$ cat src/rtl/vga_pkg.sv
// Shared constants for the VGA VRAM path: default timing/geometry, pixel
// format, black colour and the RAM slot encoding used by the arbiter.
package vga_pkg;
  localparam int H_ACTIVE = 640;
  localparam int V_ACTIVE = 480;
  localparam int AW       = 19;
  localparam int DW       = 24;

  localparam logic [DW-1:0] COLOR_BLACK = 24'h000000;

  // What the single RAM port does in the next cycle.
  localparam logic [1:0] SLOT_IDLE = 2'd0;
  localparam logic [1:0] SLOT_DISP = 2'd1;
  localparam logic [1:0] SLOT_WR   = 2'd2;
endpackage

$ cat src/rtl/vga_addr_calc.sv
// Combinational scan-coordinate to linear VRAM address.
// Ports:
//   h, v      in  scan column / row
//   addr      out v*H_ACTIVE + h, truncated to AW
//   in_range  out h < H_ACTIVE && v < V_ACTIVE
module vga_addr_calc #(
  parameter int H_ACTIVE = 640,
  parameter int V_ACTIVE = 480,
  parameter int AW       = 19
) (
  input  logic [9:0]    h,
  input  logic [9:0]    v,
  output logic [AW-1:0] addr,
  output logic          in_range
);
  // Wide enough for 1023*H_ACTIVE + 1023 at any sane line width.
  localparam int FW = (AW > 21) ? AW : 21;
  localparam logic [9:0] H_LIM = 10'(H_ACTIVE);
  localparam logic [9:0] V_LIM = 10'(V_ACTIVE);

  logic [FW-1:0] full;

  generate
    if (H_ACTIVE == 640) begin : g_shift
      // 640 = 512 + 128, so the multiply collapses to two shifts.
      assign full = (FW'(v) << 9) + (FW'(v) << 7) + FW'(h);
    end else begin : g_mul
      assign full = FW'(v) * FW'(H_ACTIVE) + FW'(h);
    end
  endgenerate

  assign addr     = full[AW-1:0];
  assign in_range = (h < H_LIM) && (v < V_LIM);
endmodule

$ cat src/rtl/vga_vram_arbiter.sv
// Single-port VRAM scheduler. Display fetches win every pix_en slot that
// is visible; the pixel writer gets every other cycle via req/ack.
// Ports:
//   clk, reset            clock, synchronous active-high reset
//   pix_en, h_addr,
//   v_addr, valid         scan timing from vga_ctrl
//   vga_data              fetched colour, 3 clocks after pix_en
//   mem_addr/we/wdata     registered RAM port
//   mem_rdata             RAM read data, one cycle after mem_addr
//   wr_req/addr/data      writer request, held until wr_ack
//   wr_ack                pulse while the write is on the RAM port
//   err_overrun           sticky: pix_en in two consecutive cycles
module vga_vram_arbiter #(
  parameter int H_ACTIVE = vga_pkg::H_ACTIVE,
  parameter int V_ACTIVE = vga_pkg::V_ACTIVE,
  parameter int AW       = vga_pkg::AW,
  parameter int DW       = vga_pkg::DW
) (
  input  logic          clk,
  input  logic          reset,
  input  logic          pix_en,
  input  logic [9:0]    h_addr,
  input  logic [9:0]    v_addr,
  input  logic          valid,
  output logic [DW-1:0] vga_data,
  output logic [AW-1:0] mem_addr,
  output logic          mem_we,
  output logic [DW-1:0] mem_wdata,
  input  logic [DW-1:0] mem_rdata,
  input  logic          wr_req,
  input  logic [AW-1:0] wr_addr,
  input  logic [DW-1:0] wr_data,
  output logic          wr_ack,
  output logic          err_overrun
);
  import vga_pkg::*;

  logic [AW-1:0] disp_addr;
  logic          in_range;

  vga_addr_calc #(.H_ACTIVE(H_ACTIVE), .V_ACTIVE(V_ACTIVE), .AW(AW)) u_addr (
    .h        (h_addr),
    .v        (v_addr),
    .addr     (disp_addr),
    .in_range (in_range)
  );

  logic [AW-1:0] mem_addr_q, mem_addr_d;
  logic [DW-1:0] mem_wdata_q, mem_wdata_d;
  logic [DW-1:0] vga_q, vga_d;
  logic          mem_we_q, mem_we_d;
  logic          wr_ack_q, wr_ack_d;
  logic          err_q, err_d;
  logic          pix_q;
  // [0]: address on RAM port, [1]: read data on mem_rdata.
  logic [1:0]    rd_pend_q, rd_pend_d;
  logic [1:0]    slot;
  logic          disp_vis, blank;

  assign disp_vis = pix_en && valid && in_range;
  assign blank    = pix_en && !disp_vis;

  always_comb begin
    slot = SLOT_IDLE;
    if (disp_vis)
      slot = SLOT_DISP;
    else if (wr_req && !wr_ack_q)  // ack cycle masks the still-high request
      slot = SLOT_WR;
  end

  always_comb begin
    mem_addr_d  = mem_addr_q;
    mem_wdata_d = mem_wdata_q;
    mem_we_d    = 1'b0;
    wr_ack_d    = 1'b0;
    rd_pend_d   = {rd_pend_q[0], 1'b0};
    case (slot)
      SLOT_DISP: begin
        mem_addr_d   = disp_addr;
        rd_pend_d[0] = 1'b1;
      end
      SLOT_WR: begin
        mem_addr_d  = wr_addr;
        mem_wdata_d = wr_data;
        mem_we_d    = 1'b1;
        wr_ack_d    = 1'b1;
      end
      default: ;
    endcase

    // A blanked pixel is the newer event, so it wins over a late capture.
    vga_d = vga_q;
    if (blank)
      vga_d = COLOR_BLACK;
    else if (rd_pend_q[1])
      vga_d = mem_rdata;

    err_d = err_q | (pix_en & pix_q);
  end

  always_ff @(posedge clk) begin
    if (reset) begin
      mem_addr_q  <= '0;
      mem_wdata_q <= '0;
      mem_we_q    <= 1'b0;
      wr_ack_q    <= 1'b0;
      vga_q       <= '0;
      rd_pend_q   <= '0;
      err_q       <= 1'b0;
      pix_q       <= 1'b0;
    end else begin
      mem_addr_q  <= mem_addr_d;
      mem_wdata_q <= mem_wdata_d;
      mem_we_q    <= mem_we_d;
      wr_ack_q    <= wr_ack_d;
      vga_q       <= vga_d;
      rd_pend_q   <= rd_pend_d;
      err_q       <= err_d;
      pix_q       <= pix_en;
    end
  end

  assign vga_data    = vga_q;
  assign mem_addr    = mem_addr_q;
  assign mem_we      = mem_we_q;
  assign mem_wdata   = mem_wdata_q;
  assign wr_ack      = wr_ack_q;
  assign err_overrun = err_q;
endmodule

$ cat config.mk
export PLATFORM = ihp-sg13g2
export DESIGN_NAME = vga_vram_arbiter
export DESIGN_NICKNAME = d
export VERILOG_FILES = /design/src/rtl/vga_pkg.sv /design/src/rtl/vga_addr_calc.sv /design/src/rtl/vga_vram_arbiter.sv
export SDC_FILE = /design/constraint.sdc
export NUM_CORES = 1
export LEC_CHECK = 0
export ABC_AREA = 1
export BUFFER_PORTS_ARGS = -buffer_cell sg13g2_buf_4
export CAP_MARGIN = 20
export CORE_MARGIN = 22
export CORE_UTILIZATION = 35
export DETAILED_ROUTE_END_ITERATION = 16
export GPL_TIMING_DRIVEN = 0
export PLACE_DENSITY = 0.58
export SYNTH_ARGS = -nofsm -noshare
export SYNTH_HDL_FRONTEND = slang
export SYNTH_SLANG_ARGS = --single-unit
$ cat constraint.sdc
create_clock -name clk -period 3.2 [get_ports clk]
set_clock_uncertainty 0.2 [all_clocks]
set_input_delay 0.16 -clock clk [delete_from_list [all_inputs] [get_ports clk]]
set_output_delay 0.16 -clock clk [all_outputs]
set_load 0.01 [all_outputs]
$ cat ihp-sg13g2_excerpts/config.mk
# Some lines of ihp-sg13g2/config.mk
# A value set with ?= is a default, which the design's own settings replace.
export DONT_USE_CELLS += \
sg13g2_lgcp_1 \
sg13g2_sighold \
sg13g2_slgcp_1 \
sg13g2_dfrbp_2
export MIN_ROUTING_LAYER    ?= Metal2
export MAX_ROUTING_LAYER    ?= Metal5
$ cat ihp-sg13g2_excerpts/tech.lef
# Some lines of ihp-sg13g2/lef/sg13g2_tech.lef
LAYER Metal1
  TYPE ROUTING ;
  DIRECTION HORIZONTAL ;
  PITCH 0.42 ;
  WIDTH 0.16 ;
END Metal1
LAYER Metal2
  TYPE ROUTING ;
  DIRECTION VERTICAL ;
  PITCH 0.48 ;
  WIDTH 0.20 ;
END Metal2
LAYER Metal3
  TYPE ROUTING ;
  DIRECTION HORIZONTAL ;
  PITCH 0.42 ;
  WIDTH 0.20 ;
END Metal3
LAYER Metal4
  TYPE ROUTING ;
  DIRECTION VERTICAL ;
  PITCH 0.48 ;
  WIDTH 0.20 ;
END Metal4
LAYER Metal5
  TYPE ROUTING ;
  DIRECTION HORIZONTAL ;
  PITCH 0.42 ;
  WIDTH 0.20 ;
END Metal5
# Some lines of ihp-sg13g2/lef/sg13g2_stdcell.lef
SITE CoreSite
  CLASS CORE ;
  SIZE 0.48 BY 3.78 ;
END CoreSite
$ cat ihp-sg13g2_excerpts/setRC.tcl
# Some lines of ihp-sg13g2/setRC.tcl
# kohm/um and pF/um, for estimates until the routed wires are extracted.
set_layer_rc -layer Metal2 -resistance 2.53519E-03 -capacitance 1.69121E-04
set_layer_rc -layer Metal3 -resistance 1.54329E-03 -capacitance 1.82832E-04
set_layer_rc -layer Metal4 -resistance 6.31424E-04 -capacitance 1.66454E-04
set_layer_rc -layer Metal5 -resistance 6.84051E-04 -capacitance 8.57431E-05
set_wire_rc -signal -resistance 2.07259E-03 -capacitance 1.73072E-04
set_wire_rc -clock -resistance 2.48603E-03 -capacitance 1.44812E-04
$ cat ihp-sg13g2_excerpts/cells.lib
/* An excerpt, not the whole library; the values are those that the flow read. It holds, for a
   selection of cell families, the type with the most total area after synthesis of run 1. It also
   covers part of the worst setup path after layout of run 1. Delay tables are given for some arcs
   of that path, cut to the rows and columns near its slews and loads. Where several tables fit an
   arc's edges, the slowest sets its delay; tables that set no delay on this path are left out.
   Other cells, attributes and tables are omitted. */
/* ihp-sg13g2/lib/sg13g2_stdcell_typ_1p20V_25C.lib */
library (sg13g2_stdcell_typ_1p20V_25C) {
  delay_model : table_lookup;
  capacitive_load_unit (1,pf);
  leakage_power_unit : "1pW";
  time_unit : "1ns";
  voltage_unit : "1V";
  nom_temperature : 25;
  nom_voltage : 1.2;
  operating_conditions (sg13g2_stdcell_typ_1p20V_25C) {
    process : 1;
    temperature : 25;
    voltage : 1.2;
  }
  lu_table_template (TIMING_DELAY_7x7ds1) {
    variable_1 : input_net_transition;
    variable_2 : total_output_net_capacitance;
  }
  cell (sg13g2_a21oi_1) {
    area : 9.072;
    cell_leakage_power : 114.477;
    pin (Y) {
      direction : "output";
      function : "!((A1*A2)+B1)";
    }
    pin (A1) {
      direction : "input";
      capacitance : 0.00301392;
      rise_capacitance : 0.00298592;
      fall_capacitance : 0.00304192;
    }
    pin (A2) {
      direction : "input";
      capacitance : 0.00304949;
      rise_capacitance : 0.00309582;
      fall_capacitance : 0.00300316;
    }
    pin (B1) {
      direction : "input";
      capacitance : 0.00287829;
      rise_capacitance : 0.0029488;
      fall_capacitance : 0.00280779;
    }
  }
  cell (sg13g2_a221oi_1) {
    area : 14.5152;
    pin (Y) {
      direction : "output";
      function : "!((A1*A2)+(B1*B2)+C1)";
      timing () {
        related_pin : "C1";
        timing_sense : negative_unate;
        timing_type : combinational;
        when : "(!A1 * !A2 * B1 * !B2)";
        cell_rise (TIMING_DELAY_7x7ds1) {
          index_1 ("0.0186, 0.0966");
          index_2 ("0.001, 0.0234");
          values ( \
            "0.0608354, 0.227885", \
            "0.0892334, 0.26018" \
          );
        }
      }
    }
    pin (A1) {
      direction : "input";
      capacitance : 0.00296655;
      rise_capacitance : 0.00294125;
      fall_capacitance : 0.00299185;
    }
    pin (A2) {
      direction : "input";
      capacitance : 0.00300247;
      rise_capacitance : 0.00305076;
      fall_capacitance : 0.00295419;
    }
    pin (B1) {
      direction : "input";
      capacitance : 0.00292453;
      rise_capacitance : 0.00291621;
      fall_capacitance : 0.00293285;
    }
    pin (B2) {
      direction : "input";
      capacitance : 0.00302059;
      rise_capacitance : 0.00308525;
      fall_capacitance : 0.00295594;
    }
    pin (C1) {
      direction : "input";
      capacitance : 0.0028559;
      rise_capacitance : 0.00293337;
      fall_capacitance : 0.00277843;
    }
  }
  cell (sg13g2_and4_1) {
    area : 14.5152;
    pin (X) {
      direction : "output";
      function : "(A*B*C*D)";
      timing () {
        related_pin : "A";
        timing_sense : positive_unate;
        timing_type : combinational;
        cell_rise (TIMING_DELAY_7x7ds1) {
          index_1 ("0.0186, 0.0966");
          index_2 ("0.001, 0.0234, 0.039");
          values ( \
            "0.113783, 0.19665, 0.242218", \
            "0.14386, 0.227413, 0.2729" \
          );
        }
      }
    }
    pin (A) {
      direction : "input";
      capacitance : 0.00236977;
      rise_capacitance : 0.0023564;
      fall_capacitance : 0.00238314;
    }
    pin (B) {
      direction : "input";
      capacitance : 0.00249579;
      rise_capacitance : 0.00253026;
      fall_capacitance : 0.00246131;
    }
    pin (C) {
      direction : "input";
      capacitance : 0.00249119;
      rise_capacitance : 0.00253497;
      fall_capacitance : 0.00244741;
    }
    pin (D) {
      direction : "input";
      capacitance : 0.00249915;
      rise_capacitance : 0.00255237;
      fall_capacitance : 0.00244592;
    }
  }
  cell (sg13g2_buf_1) {
    area : 7.2576;
    pin (X) {
      direction : "output";
      function : "A";
      timing () {
        related_pin : "A";
        timing_sense : positive_unate;
        timing_type : combinational;
        cell_rise (TIMING_DELAY_7x7ds1) {
          index_1 ("0.0966, 0.174, 0.3294");
          index_2 ("0.001, 0.0234, 0.039, 0.0648");
          values ( \
            "0.0829743, 0.149228, 0.192875, 0.26469", \
            "0.103788, 0.170779, 0.214343, 0.286279", \
            "0.132908, 0.202704, 0.246186, 0.317797" \
          );
        }
      }
    }
    pin (A) {
      direction : "input";
      capacitance : 0.00226339;
      rise_capacitance : 0.00229273;
      fall_capacitance : 0.00223405;
    }
  }
  cell (sg13g2_dfrbpq_1) {
    area : 48.9888;
    cell_leakage_power : 510.516;
    pin (Q) {
      direction : "output";
      function : "IQ";
    }
    pin (CLK) {
      direction : "input";
      capacitance : 0.00276968;
      rise_capacitance : 0.00296935;
      fall_capacitance : 0.00253673;
    }
    pin (D) {
      direction : "input";
      capacitance : 0.00141962;
      rise_capacitance : 0.00140953;
      fall_capacitance : 0.00142972;
    }
    pin (RESET_B) {
      direction : "input";
      capacitance : 0.00508666;
      rise_capacitance : 0.00509659;
      fall_capacitance : 0.00507838;
    }
    ff (IQ,IQN) {
      clear : "RESET_B'";
      clocked_on : "CLK";
      next_state : "D";
    }
  }
  cell (sg13g2_dlygate4sd3_1) {
    area : 16.3296;
    pin (X) {
      direction : "output";
      function : "A";
      timing () {
        related_pin : "A";
        timing_sense : positive_unate;
        timing_type : combinational;
        cell_rise (TIMING_DELAY_7x7ds1) {
          index_1 ("0.0186, 0.0966, 0.174, 0.3294");
          index_2 ("0.001, 0.0234");
          values ( \
            "0.345051, 0.422955", \
            "0.385669, 0.463611", \
            "0.415674, 0.493533", \
            "0.461351, 0.539393" \
          );
        }
      }
    }
    pin (A) {
      direction : "input";
      capacitance : 0.00150175;
      rise_capacitance : 0.00148316;
      fall_capacitance : 0.00152035;
    }
  }
  cell (sg13g2_nand2_1) {
    area : 7.2576;
    pin (Y) {
      direction : "output";
      function : "!(A*B)";
      timing () {
        related_pin : "A";
        timing_sense : negative_unate;
        timing_type : combinational;
        cell_fall (TIMING_DELAY_7x7ds1) {
          index_1 ("0.0186, 0.0966");
          index_2 ("0.0234, 0.039");
          values ( \
            "0.124142, 0.187883", \
            "0.165599, 0.230177" \
          );
        }
      }
    }
    pin (A) {
      direction : "input";
      capacitance : 0.00288593;
      rise_capacitance : 0.00292764;
      fall_capacitance : 0.00284422;
    }
    pin (B) {
      direction : "input";
      capacitance : 0.00297812;
      rise_capacitance : 0.00309603;
      fall_capacitance : 0.0028602;
    }
  }
  cell (sg13g2_nor2_1) {
    area : 7.2576;
    cell_leakage_power : 82.9235;
    pin (Y) {
      direction : "output";
      function : "!(A+B)";
      timing () {
        related_pin : "B";
        timing_sense : negative_unate;
        timing_type : combinational;
        cell_fall (TIMING_DELAY_7x7ds1) {
          index_1 ("0.0186, 0.0966");
          index_2 ("0.001, 0.0234");
          values ( \
            "0.0219387, 0.0737406", \
            "0.0431965, 0.119781" \
          );
        }
      }
    }
    pin (A) {
      direction : "input";
      capacitance : 0.00304068;
      rise_capacitance : 0.00301218;
      fall_capacitance : 0.00306918;
    }
    pin (B) {
      direction : "input";
      capacitance : 0.00291906;
      rise_capacitance : 0.00299277;
      fall_capacitance : 0.00284534;
    }
  }
}
## Word level (Yosys, flattened, before mapping)

Index checks and enable logic that the tools add are counted.

- Div/mod/pow operators: 0
- Shift operators: 0
- Multipliers: 0
- Mux-type cells: 5
- Bitwise logic cells: 2
- $add $sub $neg: 2
- Equality and inequality tests: 2
- Reduce and logical (&&, ||, !) cells: 9
- Magnitude comparators: 2

Operators with widths:

| kind | count |
|---|---|
| one-hot mux 19 bit (2 select lines) | 1 |
| adder 19 x 10 -> 19 bit | 1 |
| adder 19 x 17 -> 19 bit | 1 |
| < comparator 10 bit, second input constant | 1 |
| < comparator 10 x 9 -> 1 bit, second input constant | 1 |
| logical AND 1 bit | 5 |
| two-way mux 2 bit | 2 |
| == test 2 x 1 -> 1 bit, second input constant | 1 |
| == test 2 bit, second input constant | 1 |
| zero test 1 bit | 2 |
| two-way mux 1 bit | 2 |
| nonzero test 2 bit | 1 |
| OR reduction 2 bit | 1 |
| bitwise AND 1 bit | 1 |
| OR 1 bit | 1 |

- Flip-flop bits (word level): 72
- Bits in latches: 0
- Bits in writable memories: 0
- Output and inout bits: 70
- ROM bits: 0
- Memories: 0
- Input port bits: 92

## Longest topological paths before layout

Gate-level depths: netlist of run 1.

- Word-level depth: 6
- Gate-level depth with buffers: 19

## Modules after synthesis

A second synthesis of run 1 with hierarchy kept.

- Cell total of the unflattened synthesis: 572
- Area, all modules: 7812.8 sq um

Modules (own cells, without submodules):

| module | times used | area each (sq um) | sequential area each (sq um) | cells an instance |
|---|---|---|---|---|
| vga_vram_arbiter | 1 | 6800.4 | 3527.2 | 461 |
| vga_addr_calc | 1 | 1012.4 | 0.0 | 111 |

## Worst setup path before layout of run 1

Ideal clock, no wire load.

- Kind: input port to flip-flop
- Start point: in v_addr[0]
- End point: reg mem_addr_q[17], in the netlist mem_addr[17]
- Data required time: 2873 ps
- Setup slack: 1708 ps
- Cell stages on the path: 16
- Arrival time: 1165 ps
- Path through: nand2_2 o21ai_1 nor2b_2 nand2_1 nand2_2 nand3_1 nand2_2 nand3_1 nand2_1 nand2_2 nand2_2 nand2_1 nand2_1 nand3_1 nand2_1 a21oi_2

- Longest elaborated chain between the ends: 6
- Elaborated cells on any way between the ends: 10

RTL lines:

| item | RTL line | source |
|---|---|---|
| from (decl) | vga_vram_arbiter.sv:23 | `input logic [9:0] v_addr,` |
| branches (longest 6 deep; another with adder 19 x 17 -> 19 bit) | -- |  |
| to (signal assigned) | vga_vram_arbiter.sv:112 | `mem_addr_q <= mem_addr_d;` |
| to (decl) | vga_vram_arbiter.sv:48 | `logic [AW-1:0] mem_addr_q, mem_addr_d;` |

Parallel ways; which one is timed is not known.
A chain may end at the register's enable or synchronous reset.

## Final worst setup path of run 1

- Start point: in pix_en
- End point: reg mem_addr_q[3], in the netlist mem_addr[3]

- Longest elaborated chain between the ends: 5
- Elaborated cells on any way between the ends: 7

RTL lines:

| item | RTL line | source |
|---|---|---|
| from (decl) | vga_vram_arbiter.sv:21 | `input logic pix_en,` |
| logical AND 1 bit (*) (2 in series) | vga_vram_arbiter.sv:60 | `assign disp_vis = pix_en && valid && in_range;` |
| two-way mux 2 bit (*) | vga_vram_arbiter.sv:65 | `if (disp_vis)` |
| == test 2 bit or == test 2 x 1 -> 1 bit (tied branches) | vga_vram_arbiter.sv:77 | `case (slot)` |
| one-hot mux 19 bit (2 select lines) or nonzero test 2 bit (tied branches) | -- |  |

Mark *: on every way between the ends. The rest lies on a longest branch, timed or not.

## Use of the excerpt's cells after synthesis of run 1

Instances and area:

| library cell | count | area of all instances (sq um) |
|---|---|---|
| dfrbpq_1 | 72 | 3527.2 |
| a21oi_1 | 71 | 644.1 |
| nor2_1 | 50 | 362.9 |
| nand2_1 | 34 | 246.8 |
| buf_1 | 22 | 159.7 |
| a221oi_1 | 8 | 116.1 |
| and4_1 | 1 | 14.5 |
| types not in the excerpt (17) | 176 | 1571.2 |
| all cells | 434 | 6642.5 |

## Slew, load and delay along the final worst setup path of run 1

With extracted wires. A load is pins plus wire; the timer also models wire resistance, so a delay can differ from the table's value at that load.

- Kind: input port to flip-flop
- Input arrival: 0.1600 ns

Arc by arc:

| library cell | arc | edges | wire delay to the input (ns) | slew at the input (ns) | fanout | load (pF) | arc delay (ns) | arrival at the output (ns) |
|---|---|---|---|---|---|---|---|---|
| dlygate4sd3_1 | A->X | rise->rise | 0.0000 | 0.0000 | 1 | 0.0052 | 0.3499 | 0.5099 |
| buf_4 | A->X | rise->rise | 0.0000 | 0.0421 | 3 | 0.0164 | 0.0960 | 0.6060 |
| and4_1 | A->X | rise->rise | 0.0001 | 0.0338 | 1 | 0.0035 | 0.1290 | 0.7351 |
| nand2_1 | A->Y | rise->fall | 0.0000 | 0.0408 | 5 | 0.0353 | 0.1844 | 0.9195 |
| nand2_2 | A->Y | fall->rise | 0.0006 | 0.2059 | 7 | 0.0390 | 0.1522 | 1.0723 |
| buf_1 | A->X | rise->rise | 0.0002 | 0.1300 | 3 | 0.0228 | 0.1564 | 1.2289 |
| buf_1 | A->X | rise->rise | 0.0002 | 0.1004 | 8 | 0.0585 | 0.2479 | 1.4770 |
| nor2b_1 | A->Y | rise->fall | 0.0010 | 0.2424 | 1 | 0.0052 | 0.0822 | 1.5602 |
| a221oi_1 | C1->Y | fall->rise | 0.0001 | 0.0592 | 1 | 0.0040 | 0.0981 | 1.6584 |
| dlygate4sd3_1 | A->X | rise->rise | 0.0000 | 0.1213 | 1 | 0.0050 | 0.4092 | 2.0677 |
| nor2_1 | B->Y | rise->fall | 0.0000 | 0.0416 | 1 | 0.0043 | 0.0369 | 2.1046 |

- Arrival time: 2.1047 ns
- Data required time: 3.2144 ns
- Setup slack: 1.1097 ns

==> results of run 1 <==
[layout make-up]
| type | count | area, µm² | share of cell area, % |
|---|---|---|---|
| Timing Repair Buffer | 262 | 3790 | 33.3 |
| Sequential cell | 72 | 3530 | 31.0 |
| Multi-Input combinational cell | 291 | 2690 | 23.6 |
| Tie cell | 72 | 523 | 4.59 |
| Clock buffer | 17 | 392 | 3.44 |
| Inverter | 48 | 261 | 2.30 |
| Buffer | 22 | 160 | 1.40 |
| Clock inverter | 8 | 43.5 | 0.383 |
[timing repair]
action | CTS | global route
endpoints found under the hold margin | 70 | 0
setup buffers | 0 | 0
hold buffers | 79 | 0
[critical path, delay by kind of cell]
kind,cells,cell delay [ns]
buf+inv,5,1.27
compound gates,1,0.10
simple gates,5,0.58
[kinds of logic (layout without fill, tap and decap cells)]
family	Yosys count	count (layout)
compound gates	126	126
xor+xnor	17	17
buf+inv	70	357
flops	72	72
other cells	1	72
simple gates	148	148
[power groups by stage]
stage	clock, mW	combinational (mW)	sequential, mW
floorplan	0	0.123	1.31
global placement	0	0.286	1.30
detailed placement	0	0.298	1.30
CTS	0.648	0.367	1.29
global route	0.686	0.401	1.29
finish	0.629	0.364	1.29
[cells in the final DEF, fill, tap and decap left out, drive strengths merged, types with 36 or more instances in the layout]
cell type and n:
dfrbpq 72, tiehi 72, nor2 51, nor2b 36, a21oi 73, inv 56
o21ai 39, dlygate4sd3 79, buf 222, nand2 43
[routing by layer]
metal   routed length, µm  vias up
Metal3               8110       27
Metal4                124        2
Metal5                  6        -
Metal1                  -     2121
Metal2              10800     1728
[through the flow]
stage          cells  util (%)
2_1_floorplan    505         -
3_3_place_gp     666      50.8
3_5_place_dp     688      51.7
4_1_cts          792      60.9
5_1_grt          792      60.9
6_report         792      60.9
[how the worst max path moves through the flow]
stage | start | to | slack [ns] | cells past startpoint
5_1_grt | pix_en | mem_addr[6]$_SDFFE_PP0P_ | 0.97 | 11
3_5_place_dp | h_addr[8] | mem_wdata[2]$_SDFFE_PP0P_ | 1.09 | 10
4_1_cts | wr_ack$_SDFF_PP0_ | mem_addr[8]$_SDFFE_PP0P_ | 1.11 | 8
6_report | pix_en | mem_addr[3]$_SDFFE_PP0P_ | 1.11 | 11
2_1_floorplan | v_addr[0] | mem_addr[17]$_SDFFE_PP0P_ | 1.71 | 16
3_3_place_gp | h_addr[8] | mem_wdata[5]$_SDFFE_PP0P_ | 1.37 | 8
[state kept, by name (all words and copies together), names as in the netlist]
register     flops
pix_q            1
rd_pend_q        2
wr_ack           1
mem_addr        19
err_overrun      1
vga_data        24
mem_wdata       24
==> results.cfg, run 1 <==
[floorplanning]
die-height_um = 182
num_io_pins = 162
coreArea_um2 = 18700
die_x_um = 182
die_area_um2 = 33000
start_util_pct = 35.6
num_rows = 36
taps = 0

[worst_setup_path]
path_cells = dlygate4sd3_1, buf_4, and4_1, nand2_1, nand2_2, buf_1, buf_1, nor2b_1, a221oi_1, dlygate4sd3_1, nor2_1
cp-start-kind = input port
r2r_start = wr_ack$_SDFF_PP0_
cpPeakStageDelay_ns = 0.41
end_kind = register
required_ns = 3.21
arrival_ns = 2.10
cp_slowest_cell = dlygate4sd3_1
path_max_fanout = 8
reg2reg_to = mem_addr[8]$_SDFFE_PP0P_
crit_type = in -> reg
ff2ff_setup_slack_ns = 1.15
reg2reg_depth = 8

[clock_tree]
tritoncts = built
htreeDepth = 4
insertion_delay_ns = 0.34
cts_resized = 0
numCtsBuffers = 17
cts_sinks = 72
cts.clk_slew.worst_paths_ns = 0.03
cts_max_path_buffers = 2
cts_root_buf = buf_4

[pwr]
clkPwrFrac_pct = 27.5
p_sw_mw = 0.418
power_per_cell_area_nw_per_um2 = 201
switching_share_pct = 18.3
power.total_mw = 2.28
seqPwrFrac_pct = 56.5
ir_worst_vdd_mv = 1.47
p_int_mw = 1.86
power.leakage_nw = 550
power_frac_comb_pct = 16.0

[synthesis]
syn_area_per_cell_um2 = 15.3
synth_xor_area_share_pct = 3.71
yosysTopAreaCellShare_pct = 53.1
yosysTopAreaCell = dfrbpq_1
yosys-top-cells-area = dfrbpq_1, a21oi_1, nor2_1
synth_compound_area_share_pct = 18.3
syn_area_um2 = 6640
synth-seq-cells = 72
synth_common_cells = dfrbpq_1, a21oi_1, nor2_1
yosys_warnings = 1
synth_flop_cell = dfrbpq_1
synth_comb_area_leader = simple AND/OR/NAND/NOR gates
synth_cells = 434
synth.most_common_cell = dfrbpq_1
synth_mux_area_share_pct = 0
synth-simple-area-share_pct = 18.4
yosys.cell_types.count = 24
seq_area_frac_synth_pct = 53.1

[cells_and_area]
syn_to_final_growth_pct = 71.3
antenna_cells = 0
nNetsFinal = 878
drive_above_1_share_pct = 24.2
final_cell_area_um2 = 11400
fillers = 994

[sta]
setup-tns-final_ns = 0
layout_setup_ws_ns = 1.11
drv_slew = 0
final_hold_viol_count = 0
rsz0062_at_grt = no
setup_viol = 0
fmax_mhz = 478
tightest_slew_ns = 0.329
finalCriticalPeriod_ns = 2.09
drv_fanout = 1
max_slew_margin_pct = 86.9
finalCritPeriodShare_pct = 65.3
holdWs_ns = 0.0414

[run]
drv_cap = 0

[detailed_routing]
drc = 0
vias = 3878
wl_um = 19000
first_pass_iters = 4
routedWlPerCell_um = 24.0
drtIter0Drc = 152
antenna_left = 0
vias_per_cell = 4.90

[worst_hold_path]
hp-class = in -> reg
holdPathEnd = mem_addr[14]$_SDFFE_PP0P_
min-delay-start = v_addr[6]
hold_depth = 6

[global_routing]
grt.metal4_usage_pct = 0
grtUsageTotal_pct = 8.09
top_usage_layer = Metal2
grt_use_metal3_pct = 12.4
metal2_usage_pct = 21.0
antenna_found_initial = 0
grt_pass1_wl_um = 29400
grt_pass1_vias = 4236
grt_max_degree = 17
overflow = 0

[run_status]
status = finished with violations
violations = max-fanout violations

[place]
dpl_worst_slack_ns = 1.09
gp_congestion = 0.567
portBuffers = 161
hpwlAfterDp_um = 15500
placed_cell_area_um2 = 9650
No activity file was read; power rests on OpenSTA's default activity.
==> run 2, diff against run 1 <==
--- a/config.mk
+++ b/config.mk
@@ -12,7 +12,7 @@
 export CORE_UTILIZATION = 35
 export DETAILED_ROUTE_END_ITERATION = 16
 export GPL_TIMING_DRIVEN = 0
-export PLACE_DENSITY = 0.58
+export PLACE_DENSITY = 0.61
 export SYNTH_ARGS = -nofsm -noshare
 export SYNTH_HDL_FRONTEND = slang
 export SYNTH_SLANG_ARGS = --single-unit
==> constraint.sdc (replaced) <==
create_clock -name clk -period 1.7 [get_ports clk]
set_clock_uncertainty 0.2 [all_clocks]
set_input_delay 0.085 -clock clk [delete_from_list [all_inputs] [get_ports clk]]
set_output_delay 0.085 -clock clk [all_outputs]
set_load 0.01 [all_outputs]
==> run 2 against run 1 <==
Effect of this change:
- the run still ends with max-fanout violations unresolved
- sequential share of layout area is 0.80 points lower
- flip-flop and latch count stayed put
- die area stayed put
- combinational power is 96% higher
- critical path type unchanged
==> results.cfg, run 2 (same netlist as run 1, synthesis figures left out) <==
[clock_tree]
cts_max_path_buffers = 2
insertion_delay_ns = 0.34
cts_sinks = 72
cts_root_buf = buf_4
htreeDepth = 4
tritoncts = built
cts.clk_slew.worst_paths_ns = 0.03
numCtsBuffers = 17

[pwr]
power.total_mw = 4.34
switching_share_pct = 18.7
seqPwrFrac_pct = 56.0
power.leakage_nw = 546
ir_worst_vdd_mv = 4.49
p_sw_mw = 0.811
clkPwrFrac_pct = 27.6
p_int_mw = 3.53
power_per_cell_area_nw_per_um2 = 372
power_frac_comb_pct = 16.5

[detailed_routing]
first_pass_iters = 5
wl_metal2_um = 11800
vias_per_cell = 4.90
antenna_left = 0
routedWlPerCell_um = 24.6
wl_metal3_um = 7960
vias = 3995
drc = 0
drtIter0Drc = 187
wl_um = 20100
metal4WireLength_um = 280

[floorplanning]
num_io_pins = 162
coreArea_um2 = 18700
num_rows = 36
start_util_pct = 35.6
die_x_um = 182
taps = 0
die-height_um = 182
die_area_um2 = 33000

[place]
gp_congestion = 0.571
hpwlAfterDp_um = 15600
portBuffers = 161
placed_cell_area_um2 = 9650

[sta]
max_slew_margin_pct = 90.4
setup_viol = 0
drv_slew = 0
finalCritPeriodShare_pct = 93.1
drv_fanout = 1
finalCriticalPeriod_ns = 1.58
rsz0062_at_grt = no
final_hold_viol_count = 0
fmax_mhz = 632
tightest_slew_ns = 0.240

[worst_setup_path]
cp_top_family = buffers and inverters
arrival_ns = 1.59
cpPeakStageDelay_ns = 0.39
reg2reg_depth = 7
cp_num_buf_inv = 5
required_ns = 1.71
crit_type = in -> reg
cpMostUsedCell = buf_1
path_max_fanout = 8
path_cells = buf_4, o21ai_1, and4_1, nand2_2, inv_1, buf_1, buf_1, a22oi_1, dlygate4sd3_1, a21oi_1
end_kind = register
path_depth = 10
ff2ff_setup_slack_ns = 0.14
cp-start-kind = input port
cp_slowest_cell = dlygate4sd3_1

[cells_and_area]
syn_to_final_growth_pct = 75.9
final_common_cell = buf_4
final_cell_area_um2 = 11700
nNetsFinal = 901
antenna_cells = 0
drive_above_1_share_pct = 24.3
final_cell_mix = buf_4, dlygate4sd3_1, dfrbpq_1, tiehi, a21oi_1

[global_routing]
grt_pass1_vias = 4247
grt_max_degree = 17
grt_pass1_wl_um = 30500
antenna_found_initial = 0
overflow = 0
grtUsageTotal_pct = 8.38

[run]
drv_cap = 0

[run_status]
status = finished with violations
violations = max-fanout violations

[worst_hold_path]
hp-class = in -> reg
hold_depth = 5
[run 2: final timing paths]
check                          start                         to
max                        h_addr[8]   mem_addr[4]$_SDFFE_PP0P_
min                        v_addr[4]  mem_addr[14]$_SDFFE_PP0P_
max reg2reg        wr_ack$_SDFF_PP0_   mem_addr[7]$_SDFFE_PP0P_
min reg2reg  rd_pend_q[0]$_SDFF_PP0_    rd_pend_q[1]$_SDFF_PP0_
[run 2: stage by stage]
step	cells	util (%)	setup WS [ns]	setup TNS [ns]	hold slack (ns)
3_5_place_dp	688	51.7	-0.288	-6.25	0.0353
2_1_floorplan	505	-	0.283	0	-0.0507
4_1_cts	806	62.2	0.00808	0	0.00236
6_report	815	62.5	0.117	0	0.00631
5_1_grt	815	62.5	0.0152	0	0.0314
3_3_place_gp	666	50.8	-0.0284	-0.422	0.0341
[run 2: layer usage]
metal,GRT usage (%),share of wire [%]
Metal5,0,0
Metal4,0,1.4
Metal3,11.9,40
Metal2,22.9,59
[run 2: area by class of cell]
class / count / area (µm²)
Fill cell: 945 / 7000
Timing Repair Buffer: 285 / 4080
Sequential cell: 72 / 3530
Multi-Input combinational cell: 291 / 2700
Tie cell: 72 / 523
Clock buffer: 17 / 392
Inverter: 48 / 261
Buffer: 22 / 160
Clock inverter: 8 / 43.5
[run 2: what timing repair did]
action / CTS / global route
hold endpoints to repair: 70 / 0
setup buffers: 0 / 10
pin swaps: 0 / 3
hold buffers: 93 / 0
endpoints found under the setup margin: 25 / 21
gates resized for setup: 2 / 4
[run 2: worst reg2reg max path, stage delays in order (launching register included)]
cell and delay (ns):
dfrbpq_1 0.20, nor2b_2 0.15, nand2_2 0.13, inv_1 0.08, buf_1 0.13, a221oi_1 0.10, dlygate4sd3_1 0.40, nor2_1 0.05
[run 2: power groups by stage]
| stage | sequential (mW) | clock [mW] | combinational [mW] |
|---|---|---|---|
| 6_report | 2.43 | 1.20 | 0.715 |
| 3_3_place_gp | 2.45 | 0 | 0.536 |
| 2_1_floorplan | 2.46 | 0 | 0.232 |
| 5_1_grt | 2.43 | 1.31 | 0.778 |
| 3_5_place_dp | 2.45 | 0 | 0.559 |
| 4_1_cts | 2.43 | 1.22 | 0.705 |
